File: config.mk
export PLATFORM = asap7
export DESIGN_NAME = timer_dev
export DESIGN_NICKNAME = d
export VERILOG_FILES = /design/src/rtl/timer_dev.sv
export SDC_FILE = /design/constraint.sdc
export NUM_CORES = 1
export LEC_CHECK = 0
export BUFFER_PORTS_ARGS = -buffer_cell BUFx2_ASAP7_75t_R
export CAP_MARGIN = 20
export CORE_ASPECT_RATIO = 1.5
export CORE_MARGIN = 2.5
export CORE_UTILIZATION = 40
export CORNER = TC
export DETAILED_ROUTE_END_ITERATION = 8
export GPL_TIMING_DRIVEN = 0
export HOLD_SLACK_MARGIN = 12.0
export PLACE_DENSITY = 0.75
export SYNTH_ARGS = -nofsm -noshare
export SYNTH_HDL_FRONTEND = slang
export SYNTH_SLANG_ARGS = --single-unit
export TNS_END_PERCENT = 20
File: constraint.sdc
# times in ps, capacitances in fF
create_clock -name clock -period 300 [get_ports clock]
set_input_delay 30 -clock clock [delete_from_list [all_inputs] [get_ports clock]]
set_output_delay 30 -clock clock [all_outputs]
set_load 5 [all_outputs]
File: src/rtl/timer_dev.sv
// timer_dev: programmable interval timer with one-shot/periodic countdown and a maskable interrupt
module timer_dev #(
  parameter int CNT_W = 32
) (
  input  logic        clock,
  input  logic        reset,
  input  logic        sel,
  input  logic [1:0]  addr,
  input  logic        we,
  input  logic [31:0] din,
  output logic [31:0] dout,
  output logic        irq
);
  typedef enum logic [1:0] {IDLE, LOAD, CNT, INT} state_t;
  state_t state, next;
  logic en, im, pending;
  logic [1:0] mode;
  logic [CNT_W-1:0] preset, count;
  logic wr_ctrl, wr_pre, periodic, terminal;
  assign wr_ctrl = sel & we & (addr == 2'd0);
  assign wr_pre = sel & we & (addr == 2'd1);
  assign periodic = mode == 2'b01;
  assign terminal = state == CNT && en && count <= CNT_W'(1);
  always_ff @(posedge clock or posedge reset)
    if (reset) state <= IDLE;
    else state <= next;
  always_comb begin
    next = state;
    case (state)
      IDLE: next = en ? LOAD : IDLE;
      LOAD: next = CNT;
      CNT:  next = !en ? IDLE : (count <= CNT_W'(1) ? INT : CNT);
      INT:  next = periodic ? LOAD : IDLE;
      default: next = IDLE;
    endcase
  end
  // a CPU write to CTRL overrides the automatic EN clear; a pending set overrides the write's acknowledge
  always_ff @(posedge clock or posedge reset)
    if (reset) begin
      en <= 1'b0;
      mode <= 2'b00;
      im <= 1'b0;
      preset <= '0;
      count <= '0;
      pending <= 1'b0;
    end else begin
      if (wr_ctrl) {im, mode, en} <= din[3:0];
      else if (terminal && !periodic) en <= 1'b0;
      if (wr_pre) preset <= din[CNT_W-1:0];
      if (state == LOAD) count <= preset;
      else if (state == CNT && en) count <= count > CNT_W'(1) ? count - CNT_W'(1) : '0;
      if (terminal) pending <= 1'b1;
      else if ((state == INT && periodic) || wr_ctrl || wr_pre) pending <= 1'b0;
    end
  always_comb begin
    irq = pending & im;
    dout = addr == 2'd0 ? {28'd0, im, mode, en} :
           addr == 2'd1 ? 32'(preset) :
           addr == 2'd2 ? 32'(count) : 32'd0;
  end
endmodule

== Word-level counts from Yosys, hierarchy flattened ==
Index checks and enable logic that the tools add are counted.

* Add/subtract/negate cells: 1
* $mul: 0
* Divide/modulo/power cells: 0
* Order comparisons: 2
* Equality and inequality tests: 6
* Shift-type cells: 0
* Multiplexer cells: 15
* Bitwise gates (word level): 4
* Reduce and logical (&&, ||, !) cells: 12

{| class="wikitable"
|+ Operator list
! kind !! count
|-
| 32-bit 2-to-1 mux || 6
|-
| 32-bit by 1-bit > comparator with 1-bit output, second input constant || 1
|-
| 32-bit by 1-bit less-or-equal comparator with 1-bit output, second input constant || 1
|-
| 32-bit by 1-bit subtractor with 32-bit output, second input constant || 1
|-
| 2-bit one-hot mux with 4 select lines || 1
|-
| 1-bit 2-to-1 mux || 7
|-
| 2-bit by 1-bit equality test with 1-bit output, second input constant || 3
|-
| 2-bit equality test, second input constant || 3
|-
| 2-bit nonzero test || 3
|-
| 1-bit AND || 4
|-
| 1-bit logical AND || 4
|-
| 2-bit zero test || 2
|-
| 1-bit logical OR || 2
|-
| 2-bit 2-to-1 mux || 1
|-
| 1-bit zero test || 1
|}

* Register bits after elaboration: 71
* Bits in latches: 0
* RAM bits: 0
* Memory bits (read-only): 0
* Output and inout bits: 33
* Memories kept: 0

== Logic depth before layout (Yosys ltp) ==
Gate-level depths: netlist (run 1).

* Depth after elaboration: 6
* Gate-level depth with buffers: 9
* Depth with buffers taken out: 7

== Worst setup path before layout (run 1) ==
Ideal clock, no wire load.

* Path type: reg2reg
* Start point: reg state[0]
* End point: reg count[7]
* Library setup time: 27.6 ps
* Arrival: 300.6 ps
* Data required time: 272.4 ps
* Path slack: -28.2 ps
* Stages on the path, launching flop included: 9
* Period minus slack after synthesis: 328.2 ps
* Path through: DFFASRHQNx1 -> INVx1 -> OR3x1 -> AND2x2 -> INVx1 -> BUFx2 -> AND3x1 -> XOR2x2 -> OAI22x1

* Longest elaborated chain between the ends: 3

{| class="wikitable"
|+ Ends and longest elaborated chain
! item !! line !! source
|-
| start: declaration || 15 || <nowiki>state_t state, next;</nowiki>
|-
| start signal: assignment || 26 || <nowiki>else state <= next;</nowiki>
|-
| 2-bit equality test || 51 || <nowiki>else if (state == CNT && en) count <= count > CNT_W'(1) ? count - CNT_W'(1) : '0;</nowiki>
|-
| 1-bit logical AND || 51 ||
|-
| 2-bit nonzero test (no source line) || -- ||
|-
| end signal: assignment || 50 || <nowiki>if (state == LOAD) count <= preset;</nowiki>
|-
| end signal: assignment || 51 ||
|-
| end: declaration || 18 || <nowiki>logic [CNT_W-1:0] preset, count;</nowiki>
|}

Parallel ways exist; a longest one is shown, timed or not.
A chain may end at the register's enable or synchronous reset.

== Worst setup path after layout (run 1) ==
* Start point: reg count[15]
* End point: reg count[26]

* Longest elaborated chain between the ends: 4

{| class="wikitable"
|+ Ends and longest elaborated chain
! item !! line
|-
| 32-bit by 1-bit subtractor with 32-bit output or 32-bit by 1-bit > comparator with 1-bit output (tied branches) || 51
|-
| 32-bit 2-to-1 mux * (2 in a row) || 51
|-
| 32-bit 2-to-1 mux * || 50
|}

Every way passes the cells marked *; elsewhere a longest branch is shown, timed or not. The select of a mux whose other input is x is not followed.

==> impl_results.html, run 1 <==
<table>
<tr><th>Metric</th><th>Value</th></tr>
<tr><th colspan="2">Detailed routing</th></tr>
<tr><td>DRT antenna net count</td><td>0</td></tr>
<tr><td>Iteration count of the initial detailed-routing pass</td><td>4</td></tr>
<tr><td>Wire length on M2</td><td>536 µm</td></tr>
<tr><td>WL per Instance</td><td>2.23 µm</td></tr>
<tr><td>Average via count per standard cell</td><td>6.78</td></tr>
<tr><td>Total length of routed M3 wires</td><td>1.01 mm</td></tr>
<tr><td>Detailed-route via count</td><td>5427</td></tr>
<tr><td>Starting DRC count in detailed routing</td><td>140</td></tr>
<tr><td>M4 wire length</td><td>152 µm</td></tr>
<tr><td>Wirelength, routed</td><td>1.79 mm</td></tr>
<tr><td>Drc violations</td><td>0</td></tr>
<tr><th colspan="2">Run</th></tr>
<tr><td>Max-cap violations</td><td>0</td></tr>
<tr><th colspan="2">Floorplanning</th></tr>
<tr><td>Initial standard-cell utilization of the core</td><td>0.414</td></tr>
<tr><td>Chip Width</td><td>15.2 µm</td></tr>
<tr><td>Die Span Y</td><td>20.3 µm</td></tr>
<tr><td>Placeable core area</td><td>151 µm²</td></tr>
<tr><td>Area of the die</td><td>309 µm²</td></tr>
<tr><td>I/O pin total</td><td>71</td></tr>
<tr><td>Row count</td><td>55</td></tr>
<tr><th colspan="2">Timing</th></tr>
<tr><td>Setup-failing EPs final</td><td>26</td></tr>
<tr><td>Worst slew pin tran</td><td>78.7 ps</td></tr>
<tr><td>Final-report max-slew violation count</td><td>0</td></tr>
<tr><td>Max transition margin</td><td>0.754</td></tr>
<tr><td>Final worst hold slack</td><td>19.0 ps</td></tr>
<tr><td>Minimum period implied by the final worst setup slack</td><td>316 ps</td></tr>
<tr><td>Setup repair after global routing missed its margin</td><td>yes</td></tr>
<tr><td>Ratio of final minimum period to clock period</td><td>1.05</td></tr>
<tr><td>Setup Skew</td><td>4.74 ps</td></tr>
<tr><td>Count of final hold-check violations</td><td>0</td></tr>
<tr><td>Fmax</td><td>3.17 GHz</td></tr>
<tr><td>Minimum setup slack in the final design</td><td>-15.8 ps</td></tr>
<tr><th colspan="2">Worst setup path</th></tr>
<tr><td>Required time reported for the critical path endpoint</td><td>359 ps</td></tr>
<tr><td>Cell chain of the critical path</td><td>AND4x2 &gt; AND4x1 &gt; AND4x2 &gt; AND3x1 &gt; XNOR2x2 &gt; OA211x2</td></tr>
<tr><td>Peak per-stage delay on the critical path</td><td>85 ps</td></tr>
<tr><td>Launching element type of the critical path</td><td>flop</td></tr>
<tr><td>Worst path arrival time</td><td>375 ps</td></tr>
<tr><td>Most frequent cell on the critical path</td><td>AND4x2_ASAP7_75t_R</td></tr>
<tr><td>Setup CP Type</td><td>reg2reg</td></tr>
<tr><td>Slowest CP cell</td><td>DFFASRHQNx1_ASAP7_75t_R</td></tr>
<tr><td>Worst Setup End Kind</td><td>flop</td></tr>
<tr><td>Worst Path Max Fanout</td><td>6</td></tr>
<tr><th colspan="2">Logic synthesis</th></tr>
<tr><td>Adder-cell area share of the yosys netlist</td><td>0</td></tr>
<tr><td>Netlist area before placement</td><td>62.5 µm²</td></tr>
<tr><td>Area share of xor/xnor cells in the synthesized design</td><td>0.0257</td></tr>
<tr><td>Area share of and/or/nand/nor cells after synthesis</td><td>0.186</td></tr>
<tr><td>Post-synthesis compound-gate area fraction</td><td>0.281</td></tr>
<tr><td>Number of synthesized register bits</td><td>71</td></tr>
<tr><td>Syn_area_per_cell</td><td>0.148 µm²</td></tr>
<tr><td>Instance count of the mapped netlist</td><td>423</td></tr>
<tr><td>Count of yosys warnings during synthesis</td><td>1</td></tr>
<tr><td>Post-synthesis sequential area ratio</td><td>0.431</td></tr>
<tr><td>Distinct cells, synth</td><td>35</td></tr>
<tr><td>Combinational family with the most area after synthesis</td><td>compound AO/OA/AOI/OAI gates</td></tr>
<tr><th colspan="2">Clock network</th></tr>
<tr><td>Clk root buf</td><td>BUFx4_ASAP7_75t_R</td></tr>
<tr><td>Clock transition time at the flip-flop clock pins of the worst setup and hold paths</td><td>24 ps</td></tr>
<tr><td>Number of clock buffers inserted by TritonCTS</td><td>9</td></tr>
<tr><td>Later-pin clock latency in the skew report</td><td>65 ps</td></tr>
<tr><td>Number of clock sinks</td><td>71</td></tr>
<tr><td>Largest buffer count on any clock path</td><td>2</td></tr>
<tr><td>TritonCTS clock tree</td><td>done</td></tr>
<tr><td>H-Tree Level Count</td><td>3</td></tr>
<tr><th colspan="2">Global routing</th></tr>
<tr><td>Via count of the first global-routing pass</td><td>5076</td></tr>
<tr><td>Global-route wire length before repair</td><td>2.72 mm</td></tr>
<tr><td>Remaining Overflow, GRT</td><td>0</td></tr>
<tr><td>GR Util All Layers</td><td>0.0685</td></tr>
<tr><td>Largest net degree at the start of global routing</td><td>32</td></tr>
<tr><th colspan="2">Place</th></tr>
<tr><td>Gp weighted congestion</td><td>0.598</td></tr>
<tr><td>Placed wire-length estimate after detailed placement</td><td>1.27 mm</td></tr>
<tr><td>Post-place setup slack</td><td>-35.2 ps</td></tr>
<tr><td>Instance area at placement</td><td>75.0 µm²</td></tr>
<tr><td>Port buffer count</td><td>69</td></tr>
<tr><th colspan="2">Power</th></tr>
<tr><td>Power density over cell area</td><td>17300 nW/µm²</td></tr>
<tr><td>Final Power</td><td>1490 µW</td></tr>
<tr><td>Static power due to leakage</td><td>0.0662 µW</td></tr>
<tr><td>Worst voltage drop across the vdd grid</td><td>5440 µV</td></tr>
<tr><th colspan="2">Outcome</th></tr>
<tr><td>Violated checks</td><td>setup timing</td></tr>
<tr><td>Result of the run</td><td>complete, but fails checks</td></tr>
<tr><th colspan="2">Final layout</th></tr>
<tr><td>Layout net count</td><td>723</td></tr>
<tr><td>Antenna diode instance count</td><td>0</td></tr>
<tr><td>Final cell area excluding filler cells</td><td>86.4 µm²</td></tr>
<tr><td>Fill count</td><td>780</td></tr>
<tr><td>Fraction of layout cells with a size suffix above 1</td><td>0.490</td></tr>
<tr><td>Area growth, synth to finish</td><td>38.4%</td></tr>
<tr><th colspan="2">Hold path</th></tr>
<tr><td>Classification of the worst-slack hold path</td><td>in2reg</td></tr>
</table>
## critical path: cells and delay by family (launching register included)
kind                      cells  cell delay, ps
AOI/OAI and AO/OA             1              31
DFF                           1              85
xor gates and xnor gates      1              35
and+or+nand+nor               4             157
## registers in the layout (all words and copies together), names as in the netlist
signal / flops
state: 2
pending: 1
im: 1
mode: 2
en: 1
preset: 32
count: 32
## final cells by class
type | count | area [µm²] | share of cell area
buffer | 30 | 3.06 | 0.0354
inverter | 39 | 1.78 | 0.0206
sequential | 71 | 26.9 | 0.311
tap | 110 | 3.21 | 0.0371
clock buffer | 15 | 1.85 | 0.0214
tie | 71 | 3.11 | 0.0359
multi-input combinational | 280 | 31.6 | 0.365
timing repair buffer | 183 | 14.9 | 0.172
clock inverter | 1 | 0.0729 | 0.000843
## layer usage
metal	vias up	track usage	part of all wire
M3	368	0.159	0.57
M1	1971	-	-
M7	-	0	0
M4	78	0.0198	0.085
M6	0	0	0
M5	0	0.0246	0.045
M2	3010	0.126	0.30
## logic make-up (layout without fill, tap and decap cells)
family,after synthesis,after routing
AO/OA/AOI/OAI,147,147
other,1,71
AND/OR/NAND/NOR,123,123
XOR/XNOR,10,10
flip-flops,71,71
buffers and inverters,71,268
## Yosys cell counts
cell type	count	share of area
AND5x1_ASAP7_75t_R	5	0.0093
OAI21x1_ASAP7_75t_R	11	0.021
AO22x1_ASAP7_75t_R	1	0.0021
BUFx6f_ASAP7_75t_R	6	0.014
AND5x2_ASAP7_75t_R	2	0.0093
AND2x2_ASAP7_75t_R	10	0.014
AO21x2_ASAP7_75t_R	9	0.015
AND4x1_ASAP7_75t_R	10	0.016
OA222x2_ASAP7_75t_R	1	0.0028
OA33x2_ASAP7_75t_R	1	0.0023
INVx1_ASAP7_75t_R	39	0.027
OA22x2_ASAP7_75t_R	3	0.0070
AND4x2_ASAP7_75t_R	4	0.0075
XOR2x2_ASAP7_75t_R	4	0.010
TIEHIx1_ASAP7_75t_R	1	0.00070
AOI21x1_ASAP7_75t_R	5	0.0093
OAI22x1_ASAP7_75t_R	40	0.093
NOR2x1_ASAP7_75t_R	3	0.0042
BUFx2_ASAP7_75t_R	19	0.022
OR4x1_ASAP7_75t_R	1	0.0016
OA21x2_ASAP7_75t_R	40	0.065
AO32x1_ASAP7_75t_R	11	0.021
DFFASRHQNx1_ASAP7_75t_R	71	0.43
NAND2x1_ASAP7_75t_R	48	0.067
AO21x1_ASAP7_75t_R	15	0.021
BUFx12f_ASAP7_75t_R	1	0.0042
XNOR2x2_ASAP7_75t_R	6	0.015
BUFx3_ASAP7_75t_R	6	0.0084
OR5x1_ASAP7_75t_R	1	0.0019
AND3x1_ASAP7_75t_R	21	0.029
OR2x2_ASAP7_75t_R	6	0.0084
OA211x2_ASAP7_75t_R	6	0.011
AOI211x1_ASAP7_75t_R	2	0.0056
AO221x1_ASAP7_75t_R	2	0.0047
OR3x1_ASAP7_75t_R	12	0.017
## path summary, 6_finish.rpt
check,endpoint,slack (ps),cells past startpoint,start
min,preset[9]$_DFFE_PP0P_,19,4,din[9]
min in group asynchronous,mode[0]$_DFFE_PP0P_,24,5,reset
max reg2reg,count[26]$_DFFE_PP0P_,-16,6,count[15]$_DFFE_PP0P_
max in group asynchronous,preset[29]$_DFFE_PP0P_,241,5,reset
max,count[26]$_DFFE_PP0P_,-16,6,count[15]$_DFFE_PP0P_
min reg2reg,count[12]$_DFFE_PP0P_,67,1,preset[12]$_DFFE_PP0P_
## placed cells by master (no fill, tap or decap), types with 4 or more instances in the layout
cell	count
OA211x2_ASAP7_75t_R	6
XOR2x2_ASAP7_75t_R	4
BUFx3_ASAP7_75t_R	46
OAI22x1_ASAP7_75t_R	40
AND3x1_ASAP7_75t_R	15
NAND2x1_ASAP7_75t_R	46
AND5x1_ASAP7_75t_R	4
BUFx4_ASAP7_75t_R	9
AND2x2_ASAP7_75t_R	9
INVx1_ASAP7_75t_R	35
OAI21x1_ASAP7_75t_R	11
AND4x1_ASAP7_75t_R	9
AND4x2_ASAP7_75t_R	5
OR3x1_ASAP7_75t_R	11
AO21x2_ASAP7_75t_R	10
OR2x2_ASAP7_75t_R	6
OA21x2_ASAP7_75t_R	40
AOI21x1_ASAP7_75t_R	5
XNOR2x2_ASAP7_75t_R	6
BUFx6f_ASAP7_75t_R	9
AO21x1_ASAP7_75t_R	14
AO32x1_ASAP7_75t_R	11
BUFx2_ASAP7_75t_R	155
TIEHIx1_ASAP7_75t_R	71
DFFASRHQNx1_ASAP7_75t_R	71
## metrics by stage
stage               setup TNS (ps)  utilization  cells
floorplan                     -161            -    493
global placement              -703        0.493    672
detailed placement            -738        0.497    674
CTS                           -286        0.564    786
global route                  -279        0.573    800
finish                        -204        0.573    800
## timing repair
action | in CTS | in global routing
resized for setup | 19 | 5
hold buffers | 67 | 0
endpoints found under the hold margin | 48 | 0
cloned | 3 | 0
endpoints found under the setup margin | 34 | 32
pin swaps | 13 | 10
setup buffers | 26 | 16
## power by group
part / internal, µW / switching [µW]
clock network: 114 / 99.5
logic: 393 / 377
registers: 401 / 110
total: 908 / 586
No activity file was read; power rests on OpenSTA's default activity.
==> inputs of run 2 (changes only) <==
- CORE_ASPECT_RATIO: 1.5 -> default
==> run 2 against run 1 <==
Net effect: the flow still finishes with violations (setup timing); fmax barely moved; combinational power barely moved; clock power barely moved; final cell count fell by 3.3%; non-clock buffer count fell by 6; clock-buffer cell count did not move.
==> impl_results.html, run 2 (synthesis results as in run 1) <==
<table>
<tr><th>Metric</th><th>Value</th></tr>
<tr><th colspan="2">Outcome</th></tr>
<tr><td>Result of the run</td><td>complete, but fails checks</td></tr>
<tr><td>Violated checks</td><td>setup timing</td></tr>
<tr><th colspan="2">Timing</th></tr>
<tr><td>Minimum setup slack in the final design</td><td>-15.6 ps (+0.153 ps)</td></tr>
<tr><td>Count of final hold-check violations</td><td>0 (unchanged)</td></tr>
<tr><td>Fmax</td><td>3.17 GHz (about the same)</td></tr>
<tr><td>Setup repair after global routing missed its margin</td><td>yes</td></tr>
<tr><td>Final-report max-slew violation count</td><td>0 (unchanged)</td></tr>
<tr><td>Setup TNS Final</td><td>-197 ps (+7.12 ps)</td></tr>
<tr><td>Setup-failing EPs final</td><td>22 (-15%)</td></tr>
<tr><td>Max transition margin</td><td>0.706 (-0.0475)</td></tr>
<tr><td>Setup Skew</td><td>4.07 ps (-0.665 ps)</td></tr>
<tr><td>Minimum period implied by the final worst setup slack</td><td>316 ps (-0.153 ps)</td></tr>
<tr><td>Ratio of final minimum period to clock period</td><td>1.05 (about the same)</td></tr>
<tr><td>Worst slew pin tran</td><td>93.9 ps (+15.2 ps)</td></tr>
<tr><th colspan="2">Power</th></tr>
<tr><td>Static power due to leakage</td><td>0.0654 µW (-1.2%)</td></tr>
<tr><td>Worst voltage drop across the vdd grid</td><td>4160 µV (-23%)</td></tr>
<tr><td>Power density over cell area</td><td>17400 nW/µm² (+0.68%)</td></tr>
<tr><th colspan="2">Final layout</th></tr>
<tr><td>Final Instance Count excl. Fillers</td><td>774 (-3.3%)</td></tr>
<tr><td>Layout net count</td><td>717 (-0.83%)</td></tr>
<tr><td>Antenna diode instance count</td><td>0 (unchanged)</td></tr>
<tr><td>Fill count</td><td>775 (-0.64%)</td></tr>
<tr><td>Fin util</td><td>0.566 (-0.00741)</td></tr>
<tr><td>Area growth, synth to finish</td><td>36.7%</td></tr>
<tr><td>Top Registers</td><td>count x32, preset x32</td></tr>
<tr><td>Most common cell after layout, fill and taps aside</td><td>BUFx2_ASAP7_75t_R</td></tr>
<tr><td>Commonest cells after routing, fill and taps aside</td><td>154 x BUFx2_ASAP7_75t_R, 71 x DFFASRHQNx1_ASAP7_75t_R, 71 x TIEHIx1_ASAP7_75t_R</td></tr>
<tr><td>Fraction of layout cells with a size suffix above 1</td><td>0.481 (-0.00886)</td></tr>
<tr><th colspan="2">Global routing</th></tr>
<tr><td>Global-route wire length before repair</td><td>2.63 mm (-3.6%)</td></tr>
<tr><td>Via count of the first global-routing pass</td><td>4774 (-5.9%)</td></tr>
<tr><td>Remaining Overflow, GRT</td><td>0 (unchanged)</td></tr>
<tr><td>Largest net degree at the start of global routing</td><td>33 (+3.1%)</td></tr>
<tr><td>GR Util All Layers</td><td>0.0680 (-0.000588)</td></tr>
<tr><th colspan="2">Clock network</th></tr>
<tr><td>Number of clock sinks</td><td>71 (unchanged)</td></tr>
<tr><td>Largest buffer count on any clock path</td><td>2 (unchanged)</td></tr>
<tr><td>Clock transition time at the flip-flop clock pins of the worst setup and hold paths</td><td>23 ps (about the same)</td></tr>
<tr><td>Clk root buf</td><td>BUFx4_ASAP7_75t_R</td></tr>
<tr><td>Later-pin clock latency in the skew report</td><td>63 ps (about the same)</td></tr>
<tr><td>Number of clock buffers inserted by TritonCTS</td><td>9 (unchanged)</td></tr>
<tr><td>TritonCTS clock tree</td><td>done</td></tr>
<tr><td>H-Tree Level Count</td><td>3 (unchanged)</td></tr>
<tr><th colspan="2">Worst setup path</th></tr>
<tr><td>Peak per-stage delay on the critical path</td><td>75 ps (-9 ps)</td></tr>
<tr><td>Worst path arrival time</td><td>373 ps (-2 ps)</td></tr>
<tr><td>Slowest CP cell</td><td>DFFASRHQNx1_ASAP7_75t_R</td></tr>
<tr><td>Required time reported for the critical path endpoint</td><td>358 ps (-2 ps)</td></tr>
<tr><td>Worst Path Max Fanout</td><td>10 (+4)</td></tr>
<tr><td>Setup slack of the most critical reg-to-reg path</td><td>-16 ps (about the same)</td></tr>
<tr><td>Launching element type of the critical path</td><td>flop</td></tr>
<tr><td>Worst Setup End Kind</td><td>flop</td></tr>
<tr><td>Setup CP Type</td><td>reg2reg</td></tr>
<tr><td>Cell chain of the critical path</td><td>AND3x2 &gt; AND5x2 &gt; AND4x2 &gt; BUFx6f &gt; NOR2x2 &gt; BUFx6f &gt; AO32x1 &gt; AO21x2</td></tr>
<tr><td>Most frequent cell on the critical path</td><td>BUFx6f_ASAP7_75t_R</td></tr>
<tr><th colspan="2">Floorplanning</th></tr>
<tr><td>Die Span Y</td><td>17.5 µm (-14%)</td></tr>
<tr><td>Initial standard-cell utilization of the core</td><td>0.414 (about the same)</td></tr>
<tr><td>Area of the die</td><td>306 µm² (-0.82%)</td></tr>
<tr><td>Row count</td><td>45 (-18%)</td></tr>
<tr><td>Placeable core area</td><td>151 µm² (about the same)</td></tr>
<tr><td>Chip Width</td><td>17.5 µm (+15%)</td></tr>
<tr><td>I/O pin total</td><td>71 (unchanged)</td></tr>
<tr><th colspan="2">Detailed routing</th></tr>
<tr><td>Average via count per standard cell</td><td>6.92 (+2.0%)</td></tr>
<tr><td>Detailed-route via count</td><td>5356 (-1.3%)</td></tr>
<tr><td>Iteration count of the initial detailed-routing pass</td><td>4 (unchanged)</td></tr>
<tr><td>Drc violations</td><td>0 (unchanged)</td></tr>
<tr><td>Starting DRC count in detailed routing</td><td>178 (+27%)</td></tr>
<tr><td>Wirelength, routed</td><td>1.72 mm (-3.8%)</td></tr>
<tr><td>WL per Instance</td><td>2.22 µm (-0.52%)</td></tr>
<tr><td>DRT antenna net count</td><td>0 (unchanged)</td></tr>
<tr><th colspan="2">Hold path</th></tr>
<tr><td>Classification of the worst-slack hold path</td><td>in2async</td></tr>
<tr><th colspan="2">Place</th></tr>
<tr><td>Port buffer count</td><td>69 (unchanged)</td></tr>
<tr><td>Cell Count Post-Placement</td><td>654 (-3.0%)</td></tr>
<tr><td>Placed wire-length estimate after detailed placement</td><td>1.21 mm (-4.5%)</td></tr>
<tr><td>Gp weighted congestion</td><td>0.588 (-1.6%)</td></tr>
<tr><th colspan="2">Run</th></tr>
<tr><td>Max-cap violations</td><td>0 (unchanged)</td></tr>
</table>
## run 2: per-layer routing
metal  wire length (µm)  track usage  up-vias  share of wire
M2                  619        0.154     2924           0.36
M1                    -            -     1959              -
M3                  803        0.131      429           0.47
M6                    2            0        0         0.0012
M4                  236       0.0249       42           0.14
M5                   55       0.0214        2          0.032
M7                    0            0        -              0
## run 2: worst max-delay path, delay by kind of cell (launching register included)
family                 cells  cell delay [ps]
AND/OR/NAND/NOR            4              130
flip-flops                 1               75
AO/OA/AOI/OAI              2               56
buffers and inverters      2               45
## run 2: area by class of cell
cell class | instances | area (µm²) | share of cell area
Clock inverter | 1 | 0.0875 | 0.00102
Clock buffer | 15 | 1.90 | 0.0222
Multi-Input combinational cell | 280 | 31.5 | 0.369
Sequential cell | 71 | 26.9 | 0.315
Tap cell | 90 | 2.62 | 0.0307
Buffer | 30 | 3.21 | 0.0376
Timing Repair Buffer | 177 | 14.3 | 0.167
Inverter | 39 | 1.79 | 0.0210
Tie cell | 71 | 3.11 | 0.0364
## run 2: power breakdown
part	leakage [µW]	internal (µW)	switching [µW]
logic	0.0499	391	377
registers	0.0130	401	104
clock network	0.00251	117	97.1
total	0.0654	909	578
## run 2: through the flow
step / hold WS, ps / setup WS, ps / total power, µW / instance area [µm²]
2_1_floorplan: 38.7 / -12.6 / 1050 / 66.1
3_3_place_gp: 57.2 / -37.3 / 1150 / 73.7
3_5_place_dp: 52.8 / -37.5 / 1160 / 74.3
4_1_cts: 15.2 / -13.4 / 1470 / 84.6
5_1_grt: 16.1 / -19.0 / 1540 / 85.4
6_report: 16.8 / -15.6 / 1490 / 85.4
## run 2: final timing paths
path,start,endpoint,cells past startpoint
worst min-delay path,reset,preset[27]$_DFFE_PP0P_,4
worst min register to register,preset[15]$_DFFE_PP0P_,count[15]$_DFFE_PP0P_,1
worst max-delay path,count[12]$_DFFE_PP0P_,count[23]$_DFFE_PP0P_,8
max in group asynchronous,reset,preset[7]$_DFFE_PP0P_,5
min in group clock,din[28],preset[28]$_DFFE_PP0P_,4
worst max register to register,count[12]$_DFFE_PP0P_,count[23]$_DFFE_PP0P_,8
## run 2: repair_timing
action,CTS,global route
resized for setup,16,8
pin swaps,13,3
setup endpoints to repair,34,28
endpoints found under the hold margin,52,0
cloned,1,1
setup buffers,30,8
hold buffers,66,0
==> inputs of run 3 (changes only) <==
- ABC_AREA: default -> 1
- ABC_CLOCK_PERIOD_IN_PS: default -> 300
- SETUP_SLACK_MARGIN: default -> 2.0
==> run 3 against run 2 <==
Net effect: highest routed layer is now M5; sequential share of layout area decreased by 1.0 points; the run now ends clean; worst hold slack improved by 1.0 ps; critical path type unchanged; clock skew decreased by 0.19 ps; first-iteration DRC count decreased by 62%; largest power group unchanged; die area increased by 7.2%; largest cell class unchanged.
==> impl_results.html, run 3 <==
<table>
<tr><th>Metric</th><th>Value</th></tr>
<tr><th colspan="2">Logic synthesis</th></tr>
<tr><td>Area share of and/or/nand/nor cells after synthesis</td><td>0.238 (+0.0519)</td></tr>
<tr><td>Top area cells in the synthesized netlist</td><td>DFFASRHQNx1_ASAP7_75t_R 39%, NOR2x1_ASAP7_75t_R 7.9%, AO22x1_ASAP7_75t_R 5.3%</td></tr>
<tr><td>Share of synthesized registers carrying an async set or reset</td><td>1.00 (unchanged)</td></tr>
<tr><td>Post-synthesis sequential area ratio</td><td>0.391 (-0.0398)</td></tr>
<tr><td>Most instantiated flip-flop cell in the synthesis netlist</td><td>DFFASRHQNx1_ASAP7_75t_R</td></tr>
<tr><td>Top cells by instance count after synthesis</td><td>75 x INVx1_ASAP7_75t_R, 71 x DFFASRHQNx1_ASAP7_75t_R, 62 x NOR2x1_ASAP7_75t_R, 39 x NAND2x1_ASAP7_75t_R, 37 x AO21x1_ASAP7_75t_R</td></tr>
<tr><td>Instance count of the mapped netlist</td><td>501 (+18%)</td></tr>
<tr><td>Number of synthesized register bits</td><td>71 (unchanged)</td></tr>
<tr><td>Adder-cell area share of the yosys netlist</td><td>0 (unchanged)</td></tr>
<tr><td>Netlist area before placement</td><td>68.8 µm² (+10%)</td></tr>
<tr><td>Cell taking the most area after synthesis</td><td>DFFASRHQNx1_ASAP7_75t_R</td></tr>
<tr><td>Distinct cells, synth</td><td>34 (-2.9%)</td></tr>
<tr><td>Area share of the largest cell type after synthesis</td><td>0.391 (-0.0398)</td></tr>
<tr><td>Count of yosys warnings during synthesis</td><td>1 (unchanged)</td></tr>
<tr><td>Post-synthesis compound-gate area fraction</td><td>0.237 (-0.0437)</td></tr>
<tr><td>Syn_area_per_cell</td><td>0.137 µm² (-7.0%)</td></tr>
<tr><td>Count leader, synth</td><td>INVx1_ASAP7_75t_R</td></tr>
<tr><td>Area share of xor/xnor cells in the synthesized design</td><td>0.0523 (+0.0267)</td></tr>
<tr><td>Combinational family with the most area after synthesis</td><td>simple AND/OR/NAND/NOR gates</td></tr>
<tr><th colspan="2">Clock network</th></tr>
<tr><td>Clock transition time at the flip-flop clock pins of the worst setup and hold paths</td><td>21 ps (about the same)</td></tr>
<tr><td>H-Tree Level Count</td><td>3 (unchanged)</td></tr>
<tr><td>Clk root buf</td><td>BUFx4_ASAP7_75t_R</td></tr>
<tr><td>TritonCTS clock tree</td><td>done</td></tr>
<tr><td>Number of clock buffers inserted by TritonCTS</td><td>9 (unchanged)</td></tr>
<tr><td>Largest buffer count on any clock path</td><td>2 (unchanged)</td></tr>
<tr><td>Later-pin clock latency in the skew report</td><td>64 ps (about the same)</td></tr>
<tr><td>Number of clock sinks</td><td>71 (unchanged)</td></tr>
<tr><th colspan="2">Final layout</th></tr>
<tr><td>Multi-input logic area</td><td>36.5 µm² (+16%)</td></tr>
<tr><td>Commonest cells after routing, fill and taps aside</td><td>158 x BUFx2_ASAP7_75t_R, 74 x INVx1_ASAP7_75t_R, 71 x DFFASRHQNx1_ASAP7_75t_R, 71 x TIEHIx1_ASAP7_75t_R, 62 x NOR2x1_ASAP7_75t_R</td></tr>
<tr><td>Register area</td><td>26.9 µm² (unchanged)</td></tr>
<tr><td>Area growth, synth to finish</td><td>28.3%</td></tr>
<tr><td>Top Registers</td><td>count x32, preset x32</td></tr>
<tr><td>Layout net count</td><td>772 (+7.7%)</td></tr>
<tr><td>Most common cell after layout, fill and taps aside</td><td>BUFx2_ASAP7_75t_R</td></tr>
<tr><td>Final cell area excluding filler cells</td><td>88.3 µm² (+3.3%)</td></tr>
<tr><td>Fill count</td><td>870 (+12%)</td></tr>
<tr><td>Antenna diode instance count</td><td>0 (unchanged)</td></tr>
<tr><td>Fraction of layout cells with a size suffix above 1</td><td>0.358 (-0.123)</td></tr>
<tr><th colspan="2">Power</th></tr>
<tr><td>Final Power</td><td>1560 µW (+4.7%)</td></tr>
<tr><td>Static power due to leakage</td><td>0.0581 µW (-11%)</td></tr>
<tr><td>Power density over cell area</td><td>17600 nW/µm² (+1.3%)</td></tr>
<tr><td>Worst voltage drop across the vdd grid</td><td>4510 µV (+8.2%)</td></tr>
<tr><th colspan="2">Place</th></tr>
<tr><td>Gp weighted congestion</td><td>0.561 (-4.6%)</td></tr>
<tr><td>Placed wire-length estimate after detailed placement</td><td>1.30 mm (+7.0%)</td></tr>
<tr><td>Instance area at placement</td><td>80.4 µm² (+8.1%)</td></tr>
<tr><td>Port buffer count</td><td>70 (+1.4%)</td></tr>
<tr><th colspan="2">Global routing</th></tr>
<tr><td>Global-route wire length before repair</td><td>2.65 mm (+1.1%)</td></tr>
<tr><td>Remaining Overflow, GRT</td><td>0 (unchanged)</td></tr>
<tr><td>Largest net degree at the start of global routing</td><td>31 (-6.1%)</td></tr>
<tr><td>Via count of the first global-routing pass</td><td>5181 (+8.5%)</td></tr>
<tr><td>GR Util All Layers</td><td>0.0632 (-0.00475)</td></tr>
<tr><th colspan="2">Detailed routing</th></tr>
<tr><td>Iteration count of the initial detailed-routing pass</td><td>4 (unchanged)</td></tr>
<tr><td>Wire length on M2</td><td>614 µm (-0.81%)</td></tr>
<tr><td>Wirelength, routed</td><td>1.69 mm (-1.8%)</td></tr>
<tr><td>WL per Instance</td><td>2.03 µm (-8.6%)</td></tr>
<tr><td>Average via count per standard cell</td><td>6.53 (-5.7%)</td></tr>
<tr><td>DRT antenna net count</td><td>0 (unchanged)</td></tr>
<tr><td>Total length of routed M3 wires</td><td>843 µm (+5.0%)</td></tr>
<tr><td>Drc violations</td><td>0 (unchanged)</td></tr>
<tr><td>M4 wire length</td><td>160 µm (-32%)</td></tr>
<tr><td>Detailed-route via count</td><td>5431 (+1.4%)</td></tr>
<tr><td>Starting DRC count in detailed routing</td><td>68 (-62%)</td></tr>
<tr><th colspan="2">Timing</th></tr>
<tr><td>Setup-failing EPs final</td><td>0 (-100%)</td></tr>
<tr><td>Count of final hold-check violations</td><td>0 (unchanged)</td></tr>
<tr><td>Setup Skew</td><td>3.88 ps (-0.189 ps)</td></tr>
<tr><td>Minimum period implied by the final worst setup slack</td><td>292 ps (-24.0 ps)</td></tr>
<tr><td>Worst slew pin tran</td><td>84.6 ps (-9.37 ps)</td></tr>
<tr><td>Ratio of final minimum period to clock period</td><td>0.972 (-0.0800)</td></tr>
<tr><td>Setup repair after global routing missed its margin</td><td>yes</td></tr>
<tr><td>Fmax</td><td>3.43 GHz (+8.2%)</td></tr>
<tr><td>Max transition margin</td><td>0.736 (+0.0293)</td></tr>
<tr><td>Final-report max-slew violation count</td><td>0 (unchanged)</td></tr>
<tr><th colspan="2">Worst setup path</th></tr>
<tr><td>Worst Path Max Fanout</td><td>5 (-5)</td></tr>
<tr><td>Setup CP Type</td><td>reg2reg</td></tr>
<tr><td>Launching element type of the critical path</td><td>flop</td></tr>
<tr><td>Required time reported for the critical path endpoint</td><td>346 ps (-12 ps)</td></tr>
<tr><td>Slowest CP cell</td><td>DFFASRHQNx1_ASAP7_75t_R</td></tr>
<tr><td>Cell chain of the critical path</td><td>NAND2x2 &gt; NOR2x2 &gt; NAND2x2 &gt; NOR2x1 &gt; NAND2x1 &gt; XOR2x1 &gt; AO21x2</td></tr>
<tr><td>Peak per-stage delay on the critical path</td><td>81 ps (+6 ps)</td></tr>
<tr><td>Worst path arrival time</td><td>338 ps (-36 ps)</td></tr>
<tr><td>Worst Setup End Kind</td><td>flop</td></tr>
<tr><td>Most frequent cell on the critical path</td><td>NAND2x2_ASAP7_75t_R</td></tr>
<tr><th colspan="2">Floorplanning</th></tr>
<tr><td>Placeable core area</td><td>166 µm² (+9.9%)</td></tr>
<tr><td>Initial standard-cell utilization of the core</td><td>0.415 (+0.00107)</td></tr>
<tr><td>Die Span Y</td><td>18.1 µm (+3.5%)</td></tr>
<tr><td>I/O pin total</td><td>71 (unchanged)</td></tr>
<tr><td>Row count</td><td>47 (+4.4%)</td></tr>
<tr><td>Area of the die</td><td>328 µm² (+7.2%)</td></tr>
<tr><td>Chip Width</td><td>18.1 µm (+3.5%)</td></tr>
<tr><th colspan="2">Run</th></tr>
<tr><td>Max-cap violations</td><td>0 (unchanged)</td></tr>
<tr><th colspan="2">Outcome</th></tr>
<tr><td>Result of the run</td><td>completed</td></tr>
<tr><th colspan="2">Hold path</th></tr>
<tr><td>Classification of the worst-slack hold path</td><td>in2reg</td></tr>
</table>
[run 3: worst max-delay path, delay by kind of cell, from the launching register on]
| family | cells | cell delay [ps] |
|---|---|---|
| AOI/OAI and AO/OA | 1 | 24 |
| xor gates and xnor gates | 1 | 27 |
| DFF | 1 | 81 |
| and+or+nand+nor | 5 | 140 |
[run 3: final timing paths]
check | endpoint | startpoint | cells after the start | slack [ps]
worst min-delay path | preset[31]$_DFFE_PP0P_ | din[31] | 4 | 18
max in group asynchronous | preset[9]$_DFFE_PP0P_ | reset | 7 | 164
min in group asynchronous | preset[23]$_DFFE_PP0P_ | reset | 5 | 31
worst min register to register | pending$_DFFE_PP0P_ | pending$_DFFE_PP0P_ | 1 | 61
worst max register to register | count[25]$_DFFE_PP0P_ | count[1]$_DFFE_PP0P_ | 7 | 8
worst max-delay path | count[25]$_DFFE_PP0P_ | count[1]$_DFFE_PP0P_ | 7 | 8
[run 3: power breakdown]
| part | internal [µW] | switching (µW) |
|---|---|---|
| logic | 383 | 473 |
| clock network | 96.8 | 94.4 |
| registers | 386 | 124 |
| total | 866 | 691 |
[run 3: what timing repair did]
| item | CTS | global route |
|---|---|---|
| endpoints found under the setup margin | 0 | 20 |
| resized for setup | 0 | 2 |
| setup buffers | 0 | 10 |
| hold buffers | 70 | 0 |
| endpoints found under the hold margin | 53 | 0 |
[run 3: layer usage]
| layer | share of wire | track usage |
|---|---|---|
| M6 | 0 | 0 |
| M4 | 0.095 | 0.0183 |
| M5 | 0.040 | 0.0221 |
| M7 | 0 | 0 |
| M2 | 0.36 | 0.135 |
| M3 | 0.50 | 0.131 |
[run 3: area by class of cell]
type,instances,area share
Tie cell,71,0.0352
Multi-Input combinational cell,327,0.413
Inverter,78,0.0395
Sequential cell,71,0.305
Clock buffer,15,0.0188
Tap cell,94,0.0311
Timing Repair Buffer,152,0.133
Buffer,24,0.0240
[run 3: logic make-up after synthesis]
family	Yosys count
and+or+nand+nor	160
DFF	71
other	1
buffers and inverters	102
AOI/OAI and AO/OA	145
xor gates and xnor gates	22
[run 3: per-stage QoR]
stage | TNS, ps | utilization | std cells | setup slack (ps) | hold WS [ps]
after detailed placement | 0 | 0.485 | 737 | 2.86 | 50.3
after global placement | 0 | 0.481 | 735 | 6.74 | 54.7
after floorplan | 0 | - | 571 | 31.4 | 37.8
final | 0 | 0.532 | 832 | 8.39 | 17.9
after CTS | 0 | 0.525 | 822 | 2.78 | 16.2
after global routing | -3.17 | 0.532 | 832 | -3.17 | 13.7
